==> src/rtl/safety_island_periph_demux.sv <==
// Address-map-driven demux from the safety island peripheral port to NumPorts targets.
// One transaction in flight, error response on unmapped addresses, per-transaction timeout.
module safety_island_periph_demux #(
  parameter int unsigned          NumPorts      = 10,
  parameter int unsigned          NumRules      = 10,
  parameter int unsigned          AddrWidth     = 32,
  parameter int unsigned          DataWidth     = 32,
  parameter int unsigned          TimeoutCycles = 1024,
  parameter logic [DataWidth-1:0] ErrData       = DataWidth'(32'hBADC_AB1E)
) (
  input  logic                          clk_i,
  input  logic                          rst_ni,
  input  logic [NumRules*3*32-1:0]      addr_map_i,
  input  logic                          default_en_i,
  input  logic [31:0]                   default_idx_i,
  input  logic                          req_i,
  input  logic [AddrWidth-1:0]          addr_i,
  input  logic                          we_i,
  input  logic [DataWidth-1:0]          wdata_i,
  input  logic [DataWidth/8-1:0]        be_i,
  output logic                          gnt_o,
  output logic                          rvalid_o,
  output logic [DataWidth-1:0]          rdata_o,
  output logic                          err_o,
  output logic [NumPorts-1:0]           port_req_o,
  output logic [AddrWidth-1:0]          port_addr_o,
  output logic                          port_we_o,
  output logic [DataWidth-1:0]          port_wdata_o,
  output logic [DataWidth/8-1:0]        port_be_o,
  input  logic [NumPorts-1:0]           port_gnt_i,
  input  logic [NumPorts-1:0]           port_rvalid_i,
  input  logic [NumPorts*DataWidth-1:0] port_rdata_i,
  input  logic [NumPorts-1:0]           port_err_i,
  output logic                          timeout_o,
  output logic                          timeout_sticky_o,
  output logic [31:0]                   timeout_idx_o,
  input  logic                          timeout_clr_i,
  output logic [1:0]                    dbg_state_o
);

  localparam int unsigned     SelW    = (NumPorts > 1) ? $clog2(NumPorts) : 1;
  localparam int unsigned     CntW    = $clog2(TimeoutCycles);
  localparam logic [CntW-1:0] CntLast = CntW'(TimeoutCycles - 1);
  localparam int unsigned     BeW     = DataWidth / 8;

  localparam logic [1:0] IDLE = 2'd0;
  localparam logic [1:0] FWD  = 2'd1;
  localparam logic [1:0] WAIT = 2'd2;
  localparam logic [1:0] RESP = 2'd3;

  // Upstream handshake: a request is accepted in any cycle where req_i and gnt_o
  // are both high; exactly one rvalid_o pulse answers each accepted request.
  logic [1:0]           state_q, state_d;
  logic [SelW-1:0]      sel_q, sel_d;
  logic [AddrWidth-1:0] addr_q, addr_d;
  logic                 we_q, we_d;
  logic [DataWidth-1:0] wdata_q, wdata_d;
  logic [BeW-1:0]       be_q, be_d;
  logic [DataWidth-1:0] rdata_q, rdata_d;
  logic                 err_q, err_d;
  logic [CntW-1:0]      cnt_q, cnt_d;
  logic                 tmo_q, tmo_d;
  logic                 sticky_q, sticky_d;
  logic [31:0]          tidx_q, tidx_d;

  logic [31:0]          rule_idx, rule_start, rule_end;
  logic [63:0]          addr_ext;
  logic                 win_hit, route_ok;
  logic [31:0]          win_idx;
  logic [SelW-1:0]      route_sel;
  logic                 gnt;

  // Walk rules from highest to lowest so the lowest-numbered hit overwrites.
  always_comb begin
    addr_ext   = 64'(addr_i);
    win_hit    = 1'b0;
    win_idx    = '0;
    rule_idx   = '0;
    rule_start = '0;
    rule_end   = '0;
    for (int r = int'(NumRules) - 1; r >= 0; r--) begin
      rule_idx   = addr_map_i[r*96+64 +: 32];
      rule_start = addr_map_i[r*96+32 +: 32];
      rule_end   = addr_map_i[r*96    +: 32];
      if ((rule_start < rule_end) && (addr_ext >= 64'(rule_start)) &&
          (addr_ext < 64'(rule_end))) begin
        win_hit = 1'b1;
        win_idx = rule_idx;
      end
    end
    route_ok  = 1'b0;
    route_sel = '0;
    if (win_hit && (win_idx < 32'(NumPorts))) begin
      route_ok  = 1'b1;
      route_sel = SelW'(win_idx);
    end else if (default_en_i && (default_idx_i < 32'(NumPorts))) begin
      route_ok  = 1'b1;
      route_sel = SelW'(default_idx_i);
    end
  end

  always_comb begin
    state_d  = state_q;
    sel_d    = sel_q;
    addr_d   = addr_q;
    we_d     = we_q;
    wdata_d  = wdata_q;
    be_d     = be_q;
    rdata_d  = rdata_q;
    err_d    = err_q;
    cnt_d    = cnt_q;
    tmo_d    = 1'b0;
    sticky_d = sticky_q & ~timeout_clr_i;
    tidx_d   = tidx_q;
    gnt      = 1'b0;
    case (state_q)
      IDLE: begin
        gnt = req_i;
        if (req_i) begin
          addr_d  = addr_i;
          we_d    = we_i;
          wdata_d = wdata_i;
          be_d    = be_i;
          cnt_d   = '0;
          if (route_ok) begin
            sel_d   = route_sel;
            state_d = FWD;
          end else begin
            rdata_d = ErrData;
            err_d   = 1'b1;
            state_d = RESP;
          end
        end
      end
      FWD, WAIT: begin
        cnt_d = cnt_q + CntW'(1);
        if (state_q == FWD && port_gnt_i[sel_q]) begin
          if (port_rvalid_i[sel_q]) begin
            rdata_d = port_rdata_i[sel_q*DataWidth +: DataWidth];
            err_d   = port_err_i[sel_q];
            state_d = RESP;
          end else begin
            state_d = WAIT;
          end
        end else if (state_q == WAIT && port_rvalid_i[sel_q]) begin
          rdata_d = port_rdata_i[sel_q*DataWidth +: DataWidth];
          err_d   = port_err_i[sel_q];
          state_d = RESP;
        end else if (cnt_q == CntLast) begin
          // Abort: the stuck port is reported, and set beats a concurrent clear.
          rdata_d  = ErrData;
          err_d    = 1'b1;
          tmo_d    = 1'b1;
          sticky_d = 1'b1;
          tidx_d   = 32'(sel_q);
          state_d  = RESP;
        end
      end
      default: state_d = IDLE;
    endcase
  end

  always_ff @(posedge clk_i) begin
    if (!rst_ni) begin
      state_q  <= IDLE;
      sel_q    <= '0;
      addr_q   <= '0;
      we_q     <= 1'b0;
      wdata_q  <= '0;
      be_q     <= '0;
      rdata_q  <= '0;
      err_q    <= 1'b0;
      cnt_q    <= '0;
      tmo_q    <= 1'b0;
      sticky_q <= 1'b0;
      tidx_q   <= '0;
    end else begin
      state_q  <= state_d;
      sel_q    <= sel_d;
      addr_q   <= addr_d;
      we_q     <= we_d;
      wdata_q  <= wdata_d;
      be_q     <= be_d;
      rdata_q  <= rdata_d;
      err_q    <= err_d;
      cnt_q    <= cnt_d;
      tmo_q    <= tmo_d;
      sticky_q <= sticky_d;
      tidx_q   <= tidx_d;
    end
  end

  always_comb begin
    port_req_o = '0;
    if (state_q == FWD) port_req_o[sel_q] = 1'b1;
  end

  assign gnt_o            = gnt & rst_ni;
  assign rvalid_o         = (state_q == RESP);
  assign rdata_o          = rdata_q;
  assign err_o            = err_q;
  assign port_addr_o      = addr_q;
  assign port_we_o        = we_q;
  assign port_wdata_o     = wdata_q;
  assign port_be_o        = be_q;
  assign timeout_o        = tmo_q;
  assign timeout_sticky_o = sticky_q;
  assign timeout_idx_o    = tidx_q;
  assign dbg_state_o      = state_q;

endmodule

==> config.mk <==
export PLATFORM = ihp-sg13g2
export DESIGN_NAME = safety_island_periph_demux
export DESIGN_NICKNAME = d
export VERILOG_FILES = /design/src/rtl/safety_island_periph_demux.sv
export SDC_FILE = /design/constraint.sdc
export NUM_CORES = 2
export LEC_CHECK = 0
export BUFFER_PORTS_ARGS = -buffer_cell sg13g2_buf_2
export CAP_MARGIN = 20
export CORE_AREA = 35 35 502 505
export DETAILED_ROUTE_END_ITERATION = 10
export DIE_AREA = 0 0 537 540
export MAX_ROUTING_LAYER = Metal4
export PLACE_DENSITY_LB_ADDON = 0.2
export SYNTH_ARGS = -nofsm -noshare
export SYNTH_HDL_FRONTEND = slang
export SYNTH_SLANG_ARGS = --single-unit
export TNS_END_PERCENT = 5
==> constraint.sdc <==
create_clock -name clk_i -period 8.6 [get_ports clk_i]
set_input_delay 0.86 -clock clk_i [delete_from_list [all_inputs] [get_ports clk_i]]
set_output_delay 0.86 -clock clk_i [all_outputs]
set_load 0.02 [all_outputs]
==> ihp-sg13g2_excerpts/config.mk <==
# Excerpt of ihp-sg13g2/config.mk
# A value set with ?= is a default, which the design's own settings replace.
export DONT_USE_CELLS += \
sg13g2_lgcp_1 \
sg13g2_sighold \
sg13g2_slgcp_1 \
sg13g2_dfrbp_2
export IO_PLACER_V ?= Metal2
export IO_PLACER_H ?= Metal3
export CORE_MARGIN ?= 17.5
export PLACE_DENSITY ?= 0.65
export MIN_ROUTING_LAYER    ?= Metal2
export MAX_ROUTING_LAYER    ?= Metal5
==> ihp-sg13g2_excerpts/tech.lef <==
# Excerpt of ihp-sg13g2/lef/sg13g2_tech.lef
LAYER Metal1
  TYPE ROUTING ;
  DIRECTION HORIZONTAL ;
  PITCH 0.42 ;
  WIDTH 0.16 ;
END Metal1
LAYER Metal2
  TYPE ROUTING ;
  DIRECTION VERTICAL ;
  PITCH 0.48 ;
  WIDTH 0.20 ;
END Metal2
LAYER Metal3
  TYPE ROUTING ;
  DIRECTION HORIZONTAL ;
  PITCH 0.42 ;
  WIDTH 0.20 ;
END Metal3
LAYER Metal4
  TYPE ROUTING ;
  DIRECTION VERTICAL ;
  PITCH 0.48 ;
  WIDTH 0.20 ;
END Metal4
LAYER Metal5
  TYPE ROUTING ;
  DIRECTION HORIZONTAL ;
  PITCH 0.42 ;
  WIDTH 0.20 ;
END Metal5
# Excerpt of ihp-sg13g2/lef/sg13g2_stdcell.lef
SITE CoreSite
  CLASS CORE ;
  SIZE 0.48 BY 3.78 ;
END CoreSite
==> ihp-sg13g2_excerpts/setRC.tcl <==
# Excerpt of ihp-sg13g2/setRC.tcl
# kohm/um and pF/um, for estimates until the routed wires are extracted.
set_layer_rc -layer Metal2 -resistance 2.53519E-03 -capacitance 1.69121E-04
set_layer_rc -layer Metal3 -resistance 1.54329E-03 -capacitance 1.82832E-04
set_layer_rc -layer Metal4 -resistance 6.31424E-04 -capacitance 1.66454E-04
set_layer_rc -layer Metal5 -resistance 6.84051E-04 -capacitance 8.57431E-05
set_wire_rc -signal -resistance 2.07259E-03 -capacitance 1.73072E-04
set_wire_rc -clock -resistance 2.48603E-03 -capacitance 1.44812E-04
==> ihp-sg13g2_excerpts/cells.lib <==
/* Excerpt of the cell library that the flow read, with its values unchanged. It holds, for a
   selection of cell families, the type with the most instances after synthesis. It also covers part
   of the worst setup path after layout. Some of that path's arcs have their delay table, in full.
   Where several tables fit an arc's edges, the slowest sets its delay; tables that set no delay on
   this path are left out. Further tables are examples, with their first few index points only.
   Other cells, attributes and tables are omitted. */
/* ihp-sg13g2/lib/sg13g2_stdcell_typ_1p20V_25C.lib */
library (sg13g2_stdcell_typ_1p20V_25C) {
  delay_model : table_lookup;
  capacitive_load_unit (1,pf);
  leakage_power_unit : "1pW";
  time_unit : "1ns";
  voltage_unit : "1V";
  input_threshold_pct_fall : 50;
  input_threshold_pct_rise : 50;
  nom_temperature : 25;
  nom_voltage : 1.2;
  output_threshold_pct_fall : 50;
  output_threshold_pct_rise : 50;
  slew_lower_threshold_pct_fall : 20;
  slew_lower_threshold_pct_rise : 20;
  slew_upper_threshold_pct_fall : 80;
  slew_upper_threshold_pct_rise : 80;
  operating_conditions (sg13g2_stdcell_typ_1p20V_25C) {
    process : 1;
    temperature : 25;
    voltage : 1.2;
  }
  power_lut_template (POWER_7x7ds1) {
    variable_1 : input_transition_time;
    variable_2 : total_output_net_capacitance;
  }
  lu_table_template (TIMING_DELAY_7x7ds1) {
    variable_1 : input_net_transition;
    variable_2 : total_output_net_capacitance;
  }
  cell (sg13g2_a21oi_1) {
    area : 9.072;
    cell_leakage_power : 114.477;
    pin (Y) {
      direction : "output";
      function : "!((A1*A2)+B1)";
    }
    pin (A1) {
      direction : "input";
      capacitance : 0.00301392;
    }
    pin (A2) {
      direction : "input";
      capacitance : 0.00304949;
    }
    pin (B1) {
      direction : "input";
      capacitance : 0.00287829;
    }
  }
  cell (sg13g2_a221oi_1) {
    area : 14.5152;
    pin (Y) {
      direction : "output";
      function : "!((A1*A2)+(B1*B2)+C1)";
      timing () {
        related_pin : "C1";
        timing_sense : negative_unate;
        timing_type : combinational;
        when : "(!A1 * !A2 * B1 * !B2)";
        cell_rise (TIMING_DELAY_7x7ds1) {
          index_1 ("0.0186, 0.0966, 0.174, 0.3294, 0.6408, 1.263, 2.5074");
          index_2 ("0.001, 0.0234, 0.039, 0.0648, 0.108, 0.18, 0.3");
          values ( \
            "0.0608354, 0.227885, 0.341697, 0.529318, 0.843513, 1.36626, 2.23792", \
            "0.0892334, 0.26018, 0.37449, 0.563122, 0.87719, 1.40026, 2.27207", \
            "0.109292, 0.292247, 0.406441, 0.594483, 0.909389, 1.43285, 2.30499", \
            "0.137198, 0.353747, 0.473468, 0.66322, 0.977477, 1.50082, 2.3732", \
            "0.175883, 0.451569, 0.591102, 0.796462, 1.11776, 1.64131, 2.51338", \
            "0.228116, 0.588272, 0.763505, 1.01112, 1.37087, 1.91693, 2.78838", \
            "0.29925, 0.771963, 1.00366, 1.3207, 1.76815, 2.39893, 3.33436" \
          );
        }
      }
    }
    pin (A1) {
      direction : "input";
      capacitance : 0.00296655;
    }
    pin (A2) {
      direction : "input";
      capacitance : 0.00300247;
    }
    pin (B1) {
      direction : "input";
      capacitance : 0.00292453;
    }
    pin (B2) {
      direction : "input";
      capacitance : 0.00302059;
    }
    pin (C1) {
      direction : "input";
      capacitance : 0.0028559;
    }
  }
  cell (sg13g2_buf_1) {
    area : 7.2576;
    cell_leakage_power : 110.317;
    pin (X) {
      direction : "output";
      function : "A";
    }
    pin (A) {
      direction : "input";
      capacitance : 0.00226339;
    }
  }
  cell (sg13g2_nand2b_1) {
    area : 9.072;
    cell_leakage_power : 128.618;
    pin (Y) {
      direction : "output";
      function : "!(!A_N*B)";
      internal_power () {
        related_pin : "B";
        rise_power (POWER_7x7ds1) {
          index_1 ("0.0186, 0.0966");
          index_2 ("0.001, 0.0234");
          values ( \
            "0.00203708, 0.00218975", \
            "0.00189283, 0.00205823" \
          );
        }
      }
    }
    pin (A_N) {
      direction : "input";
      capacitance : 0.00224218;
    }
    pin (B) {
      direction : "input";
      capacitance : 0.00302537;
    }
  }
  cell (sg13g2_nand4_1) {
    area : 10.8864;
    pin (Y) {
      direction : "output";
      function : "!(A*B*C*D)";
      timing () {
        related_pin : "A";
        timing_sense : negative_unate;
        timing_type : combinational;
        cell_fall (TIMING_DELAY_7x7ds1) {
          index_1 ("0.0186, 0.0966, 0.174, 0.3294, 0.6408, 1.263, 2.5074");
          index_2 ("0.001, 0.0234, 0.039, 0.0648, 0.108, 0.18, 0.3");
          values ( \
            "0.0571422, 0.23621, 0.358715, 0.560983, 0.899797, 1.46363, 2.40448", \
            "0.0832838, 0.269501, 0.392465, 0.595222, 0.934148, 1.49842, 2.43911", \
            "0.101703, 0.302745, 0.426483, 0.629321, 0.968394, 1.53301, 2.47339", \
            "0.128065, 0.362824, 0.492718, 0.69756, 1.03638, 1.60097, 2.54196", \
            "0.166688, 0.458366, 0.607765, 0.829731, 1.17673, 1.74079, 2.68016", \
            "0.222943, 0.598115, 0.783269, 1.04512, 1.43144, 2.02012, 2.9652", \
            "0.306275, 0.798252, 1.03454, 1.36326, 1.83016, 2.50546, 3.51282" \
          );
        }
      }
    }
    pin (A) {
      direction : "input";
      capacitance : 0.00287103;
    }
    pin (B) {
      direction : "input";
      capacitance : 0.00301034;
    }
    pin (C) {
      direction : "input";
      capacitance : 0.00302907;
    }
    pin (D) {
      direction : "input";
      capacitance : 0.00299934;
    }
  }
  cell (sg13g2_o21ai_1) {
    area : 9.072;
    cell_leakage_power : 126.64;
    pin (Y) {
      direction : "output";
      function : "!((A1+A2)*B1)";
      internal_power () {
        related_pin : "B1";
        rise_power (POWER_7x7ds1) {
          index_1 ("0.0186, 0.0966");
          index_2 ("0.001, 0.0234");
          values ( \
            "0.00172614, 0.00224959", \
            "0.00156982, 0.00200902" \
          );
        }
      }
    }
    pin (A1) {
      direction : "input";
      capacitance : 0.00337155;
    }
    pin (A2) {
      direction : "input";
      capacitance : 0.0033406;
    }
    pin (B1) {
      direction : "input";
      capacitance : 0.00320963;
    }
  }
}
# Yosys cells after proc, flatten, opt, wreduce, memory -nomap -nowiden
# Index checks and enable logic that the tools add are counted.
# totals
regBits,124
wordCells,160
# op_classes
add_sub_neg,1
order_cmp,34
n_eq_ne,8
shift,1
mux,62
n_bitwise,7
n_reduce_logical,35
# op_table
op,count
32-bit < comparator,20
32-bit two-way mux,16
32-bit >= comparator,10
320-bit by 10-bit indexed part select with 32-bit output,1
"32-bit by 4-bit < comparator with 1-bit output, second input constant",2
32-bit one-hot mux with 2 select lines,1
1-bit two-way mux,29
1-bit logical AND,25
10-bit two-way mux,2
10-bit one-hot mux with 2 select lines,1
1-bit binary-select mux with 4-bit select,3
"10-bit by 1-bit adder with 10-bit output, second input constant",1
"10-bit equality test, second input constant",1
2-bit two-way mux,5
4-bit two-way mux,2
2-bit AND reduction,3
"4-bit by 5-bit < comparator with 1-bit output, second input constant",1
1-bit inverter,5
5-bit AND reduction,1
1-bit demux with 4-bit select,1
"2-bit equality test, second input constant",2
"4-bit by 1-bit >= comparator with 1-bit output, second input constant",1
"2-bit inequality test, second input constant",2
"4-bit inequality test, second input constant",1
other kinds (11),12

# Longest topological paths before layout
# depth
depth_word,19
ltp_mapped,27
ltp_nobuf,17

# Least setup slack after synthesis
# No wires, ideal clock.
# synth_timing
path_type,input to register
startpoint,in addr_i[18]
endpoint,"reg rdata_q[10], in the netlist rdata_o[10]"
arrival_ns,3.447
path_slack_ns,5.031
path_stages,25
path_cell_list,buf_8 > buf_8 > xor2_1 > nor4_2 > nand3_1 > nor3_1 > and2_1 > a221oi_1 > or4_1 > buf_2 > nand2b_1 > buf_2 > and2_1 > a221oi_1 > a221oi_1 > a21o_1 > buf_8 > a21o_2 > buf_8 > o21ai_1 > a21oi_2 > buf_8 > nor2_2 > buf_8 > mux2_1
# synth_between
elab_chain_cells,18
# synth_rtl
element,line_no,rtl
from (decl),17,"input logic [AddrWidth-1:0] addr_i,"
32-bit >= comparator,85,if ((rule_start < rule_end) && (addr_ext >= 64'(rule_start)) &&
1-bit logical AND (2 in series),85,
32-bit two-way mux (10 in series),85,
32-bit by 4-bit < comparator with 1-bit output,93,if (win_hit && (win_idx < 32'(NumPorts))) begin
1-bit logical AND *,93,
1-bit two-way mux *,93,
2-bit inequality test (no line) *,--,
5-bit AND reduction (no line) *,--,
to (signal assigned),184,rdata_q <= rdata_d;
to (decl),59,"logic [DataWidth-1:0] rdata_q, rdata_d;"
# Mark *: on every way between the ends. The rest lies on a longest branch, timed or not.
# A chain may end at the register's enable or synchronous reset.

# Worst setup path after layout
# layout_timing
startpoint,in addr_i[25]
endpoint,"reg rdata_q[1], in the netlist rdata_o[1]"
# Same word-level chain as after synthesis.

# Use of the excerpt's cells after synthesis
# synth_cell_usage
cell,count,total_area_um2
nand2b_1,493,4472.5
o21ai_1,453,4109.6
buf_1,395,2866.8
a21oi_1,358,3247.8
a221oi_1,196,2845.0
nand4_1,120,1306.4
types not in the excerpt (33),2963,34527.6
all cells,4978,53375.6

# Cell delays on the worst setup path of the routed design
# Loads are pin plus wire capacitance. Wire resistance can move a delay away from a plain table lookup.
# layout_launch
path_type,input to register
input_arrival_ns,0.8600
# layout_path_arcs
cell,arc,edges,wire_delay_in_ns,input_slew_ns,fanout,load_cap_pF,arc_delay_ns
buf_2,A -> X,fall -> fall,0.0006,0.0013,7,0.0571,0.1247
buf_1,A -> X,fall -> fall,0.0006,0.0956,8,0.0516,0.2042
inv_2,A -> Y,fall -> rise,0.0008,0.1641,5,0.0374,0.1314
buf_1,A -> X,rise -> rise,0.0002,0.1148,5,0.0368,0.1910
buf_1,A -> X,rise -> rise,0.0012,0.1555,5,0.0492,0.2369
o21ai_1,A1 -> Y,rise -> fall,0.0006,0.2052,1,0.0068,0.1256
nor4_2,B -> Y,fall -> rise,0.0000,0.0772,3,0.0237,0.2618
nand4_1,A -> Y,rise -> fall,0.0006,0.2582,1,0.0291,0.3806
a221oi_1,C1 -> Y,fall -> rise,0.0017,0.3578,1,0.0416,0.5020
nor4_1,A -> Y,rise -> fall,0.0026,0.5647,1,0.0039,0.1647
o21ai_1,B1 -> Y,fall -> rise,0.0000,0.1215,3,0.0358,0.2014
a21o_1,B1 -> X,rise -> rise,0.0019,0.3736,4,0.0334,0.2472
buf_1,A -> X,rise -> rise,0.0013,0.1456,6,0.0360,0.1980
mux2_1,S -> X,rise -> fall,0.0002,0.1525,2,0.0160,0.2312
and4_1,B -> X,fall -> fall,0.0003,0.0730,2,0.0100,0.1186
a22oi_1,B1 -> Y,fall -> rise,0.0001,0.0448,1,0.0067,0.1015
and4_1,B -> X,rise -> rise,0.0001,0.0961,2,0.0090,0.1867
nand4_1,A -> Y,rise -> fall,0.0001,0.0602,5,0.0370,0.3595
a21oi_2,A2 -> Y,fall -> rise,0.0020,0.4265,3,0.0224,0.2148
o21ai_1,A2 -> Y,rise -> fall,0.0005,0.1570,7,0.0278,0.2099
buf_1,A -> X,fall -> fall,0.0004,0.1820,8,0.0356,0.1922
buf_1,A -> X,fall -> fall,0.0006,0.1168,8,0.0382,0.1805
nand3_1,B -> Y,fall -> rise,0.0004,0.1239,1,0.0042,0.0746
a21oi_1,A1 -> Y,rise -> fall,0.0000,0.0809,1,0.0035,0.0747
# layout_capture
arrival_ns,5.7909
required_time_ns,8.7667
path_slack_ns,2.9759

==> results by group <==
Run status
  – Outcome: complete, but fails checks
  – Violated checks: max-fanout violations

Clocking
  – Max clock buf depth: 3
  – Root buffer cell: buf_16
  – Htree depth: 5
  – Worst-path clk slew: 20 ps
  – CTS Buf Count: 49
  – Worst-skew pair later-pin latency: 300 ps
  – # Post-CTS Setup Buffers: 0
  – Clk sinks: 124
  – Cts repair resizes: 0
  – CTS tree: done
  – CTS Hold Bufs: 0

Detailed routing
  – Drt drc: 0
  – WL/cell: 52.4 um
  – Initial DRC Count: 3315
  – WL final: 341 mm
  – Antenna viol nets, final: 0
  – Drt first pass iters: 5
  – Vias/cell: 6.59
  – Via count: 42900

Place
  – DP Area: 65100 um2
  – Post-DP HPWL: 314 mm
  – Routability cong.: 0.913
  – Placed insts: 6408
  – IO Port Bufs: 1537

Finish
  – Final nets: 7875
  – Area growth, synth to finish: 26.6%
  – Final std cells w/o fill: 6512
  – Share of cells above drive strength 1: 0.253
  – Core Util, Final: 0.312
  – Post-route cell area: 67600 um2

Yosys
  – Syn. warnings: 1
  – Synth area leaders: dfrbpq_1, nand2b_1, o21ai_1
  – Synth top area share: 0.114
  – Post-synthesis instance area: 53400 um2
  – Sequential fraction of the synthesis area: 0.114
  – Largest area contributor in the netlist: dfrbpq_1
  – Main synth FF type: dfrbpq_1
  – Number of synthesized register bits: 124
  – Syn_area_per_cell: 10.7 um2
  – Synth cell types: 39
  – Gate Count Post-Synth: 4978

Timing
  – Minimum clock period after layout: 5620 ps
  – Final hold vios: 0
  – Fmax: 0.178 GHz
  – Setup violators final: 0
  – Max_slew headroom: 0.700
  – Worst-Margin Slew: 751 ps
  – Clk_skew: 14.8 ps
  – Hold Slack: 295 ps
  – Slew Limit Fails: 0
  – Period utilization: 0.654
  – RSZ-0062 raised after global routing: no
  – Setup TNS: 0 ps
  – Max-fanout violation count: 1

Global routing
  – Gr ovfl total: 0
  – GRT Total Usage: 0.197
  – Largest net degree at the start of global routing: 17
  – First-pass GRT wire length: 435 mm
  – Vias in the first global route: 42100
  – Initial antenna violation count: 54

Die
  – DIE AREA: 290000 um2
  – Starting Density: 0.246
  – Die height: 540 um
  – Die width: 537 um
  – Core footprint: 217000 um2
  – FP Rows: 123
  – # Taps: 0
  – Io pins: 1566

Critical path
  – Worst Setup Path Type: input pin to register
  – CP Max Fanout: 8
  – Worst endpoint required time: 8770 ps
  – Worst path arrival time: 5790 ps
  – Setup crit start kind: input pin
  – CP Capture Type: register

Power and ir drop
  – Total leakage power: 9530 nW
  – Maximum VDD drop: 2.49 mV
  – PD cells: 49.1 nW/um2

Run
  – MaxCap Viol Count: 0

Hold path
  – Worst hold path class: register to register
[cell type report]
| class | instances | area, um2 |
|---|---|---|
| clock buffers | 49 | 2220 |
| diodes | 51 | 278 |
| multi-input cells | 3935 | 39600 |
| flip-flops and latches | 124 | 6070 |
| tie cells | 152 | 1100 |
| fillers | 15500 | 149000 |
| inverters | 315 | 1790 |
| repair buffers | 1882 | 16400 |
| clock inverters | 4 | 21.8 |
[sequential cells by signal, indices dropped and copies added (netlist names), 2 cells and up]
signal,flops
sel_q,4
cnt_q,10
rdata_o,32
port_addr_o,32
timeout_idx_o,4
port_wdata_o,32
port_be_o,4
dbg_state_o,2
[where the power goes]
| part | total, W | switching (W) | internal (W) |
|---|---|---|---|
| Clock | 0.00112 | 0.000285 | 0.000825 |
| Sequential | 0.000883 | 0.0000264 | 0.000857 |
| Combinational | 0.00131 | 0.000784 | 0.000529 |
| Total | 0.00332 | 0.00110 | 0.00221 |
[cell usage after synthesis, drive strengths merged (114+ instances only)]
master  instances
dfrbpq        124
nor2          304
nand4         120
a221oi        196
buf           602
xnor2         121
nor4          138
nand3         161
a22oi         203
nor2b         316
a21oi         361
inv           315
o21ai         453
nor3          114
xor2          129
nand2         434
nand2b        493
[stage by stage]
| step | setup slack, ps | power [W] |
|---|---|---|
| after floorplan | 5030 | 0.00164 |
| after global placement | 2620 | 0.00217 |
| after detailed placement | 2620 | 0.00217 |
| after CTS | 2910 | 0.00328 |
| after global routing | 2610 | 0.00345 |
| final | 2980 | 0.00332 |
[metal layers]
| metal | GRT usage | vias to the layer above | wire (um) |
|---|---|---|---|
| Metal4 | 0.00233 | 0 | 15300 |
| Metal5 | - | - | 0 |
| Metal2 | 0.287 | 21100 | 141000 |
| Metal1 | - | 20000 | - |
| Metal3 | 0.282 | 1804 | 185000 |
[critical path, stage by stage]
cell,delay [ps]
buf_2,120
buf_1,200
inv_2,130
buf_1,190
buf_1,240
o21ai_1,130
nor4_2,260
nand4_1,380
a221oi_1,500
nor4_1,160
o21ai_1,200
a21o_1,250
buf_1,200
mux2_1,230
and4_1,120
a22oi_1,100
and4_1,190
nand4_1,360
a21oi_2,210
o21ai_1,210
buf_1,190
buf_1,180
nand3_1,70
a21oi_1,70
[final timing paths]
check | from | end | slack [ps] | cells after the start
setup / recovery | addr_i[25] | rdata_o[1] | 2980 | 24
hold / removal | port_wdata_o[29] | port_wdata_o[29] | 300 | 2
setup reg to reg | sel_q[3] | rdata_o[30] | 5590 | 13
hold reg to reg | port_wdata_o[29] | port_wdata_o[29] | 300 | 2
[cell families after synthesis]
group | synth area share
compound gates | 0.246
buf+inv | 0.143
flops | 0.114
xor+xnor | 0.0680
other cells | 0.000272
mux | 0.0395
simple gates | 0.389
[placed cells by master, fill, tap and decap left out, types with 120 or more instances in the layout]
cell / netlist / layout
nor4_1: 125 / 125
nand3_1: 161 / 161
a21oi_1: 358 / 358
nand2b_1: 493 / 493
nor2_1: 301 / 301
nand4_1: 120 / 120
buf_2: 84 / 1537
tiehi: 1 / 124
inv_1: 290 / 294
o21ai_1: 453 / 453
buf_1: 395 / 345
nand2_1: 434 / 434
nor2b_1: 316 / 316
xor2_1: 129 / 129
xnor2_1: 121 / 121
dfrbpq_1: 124 / 124
a221oi_1: 196 / 196
a22oi_1: 203 / 203
(Power assumes the default switching activity.)
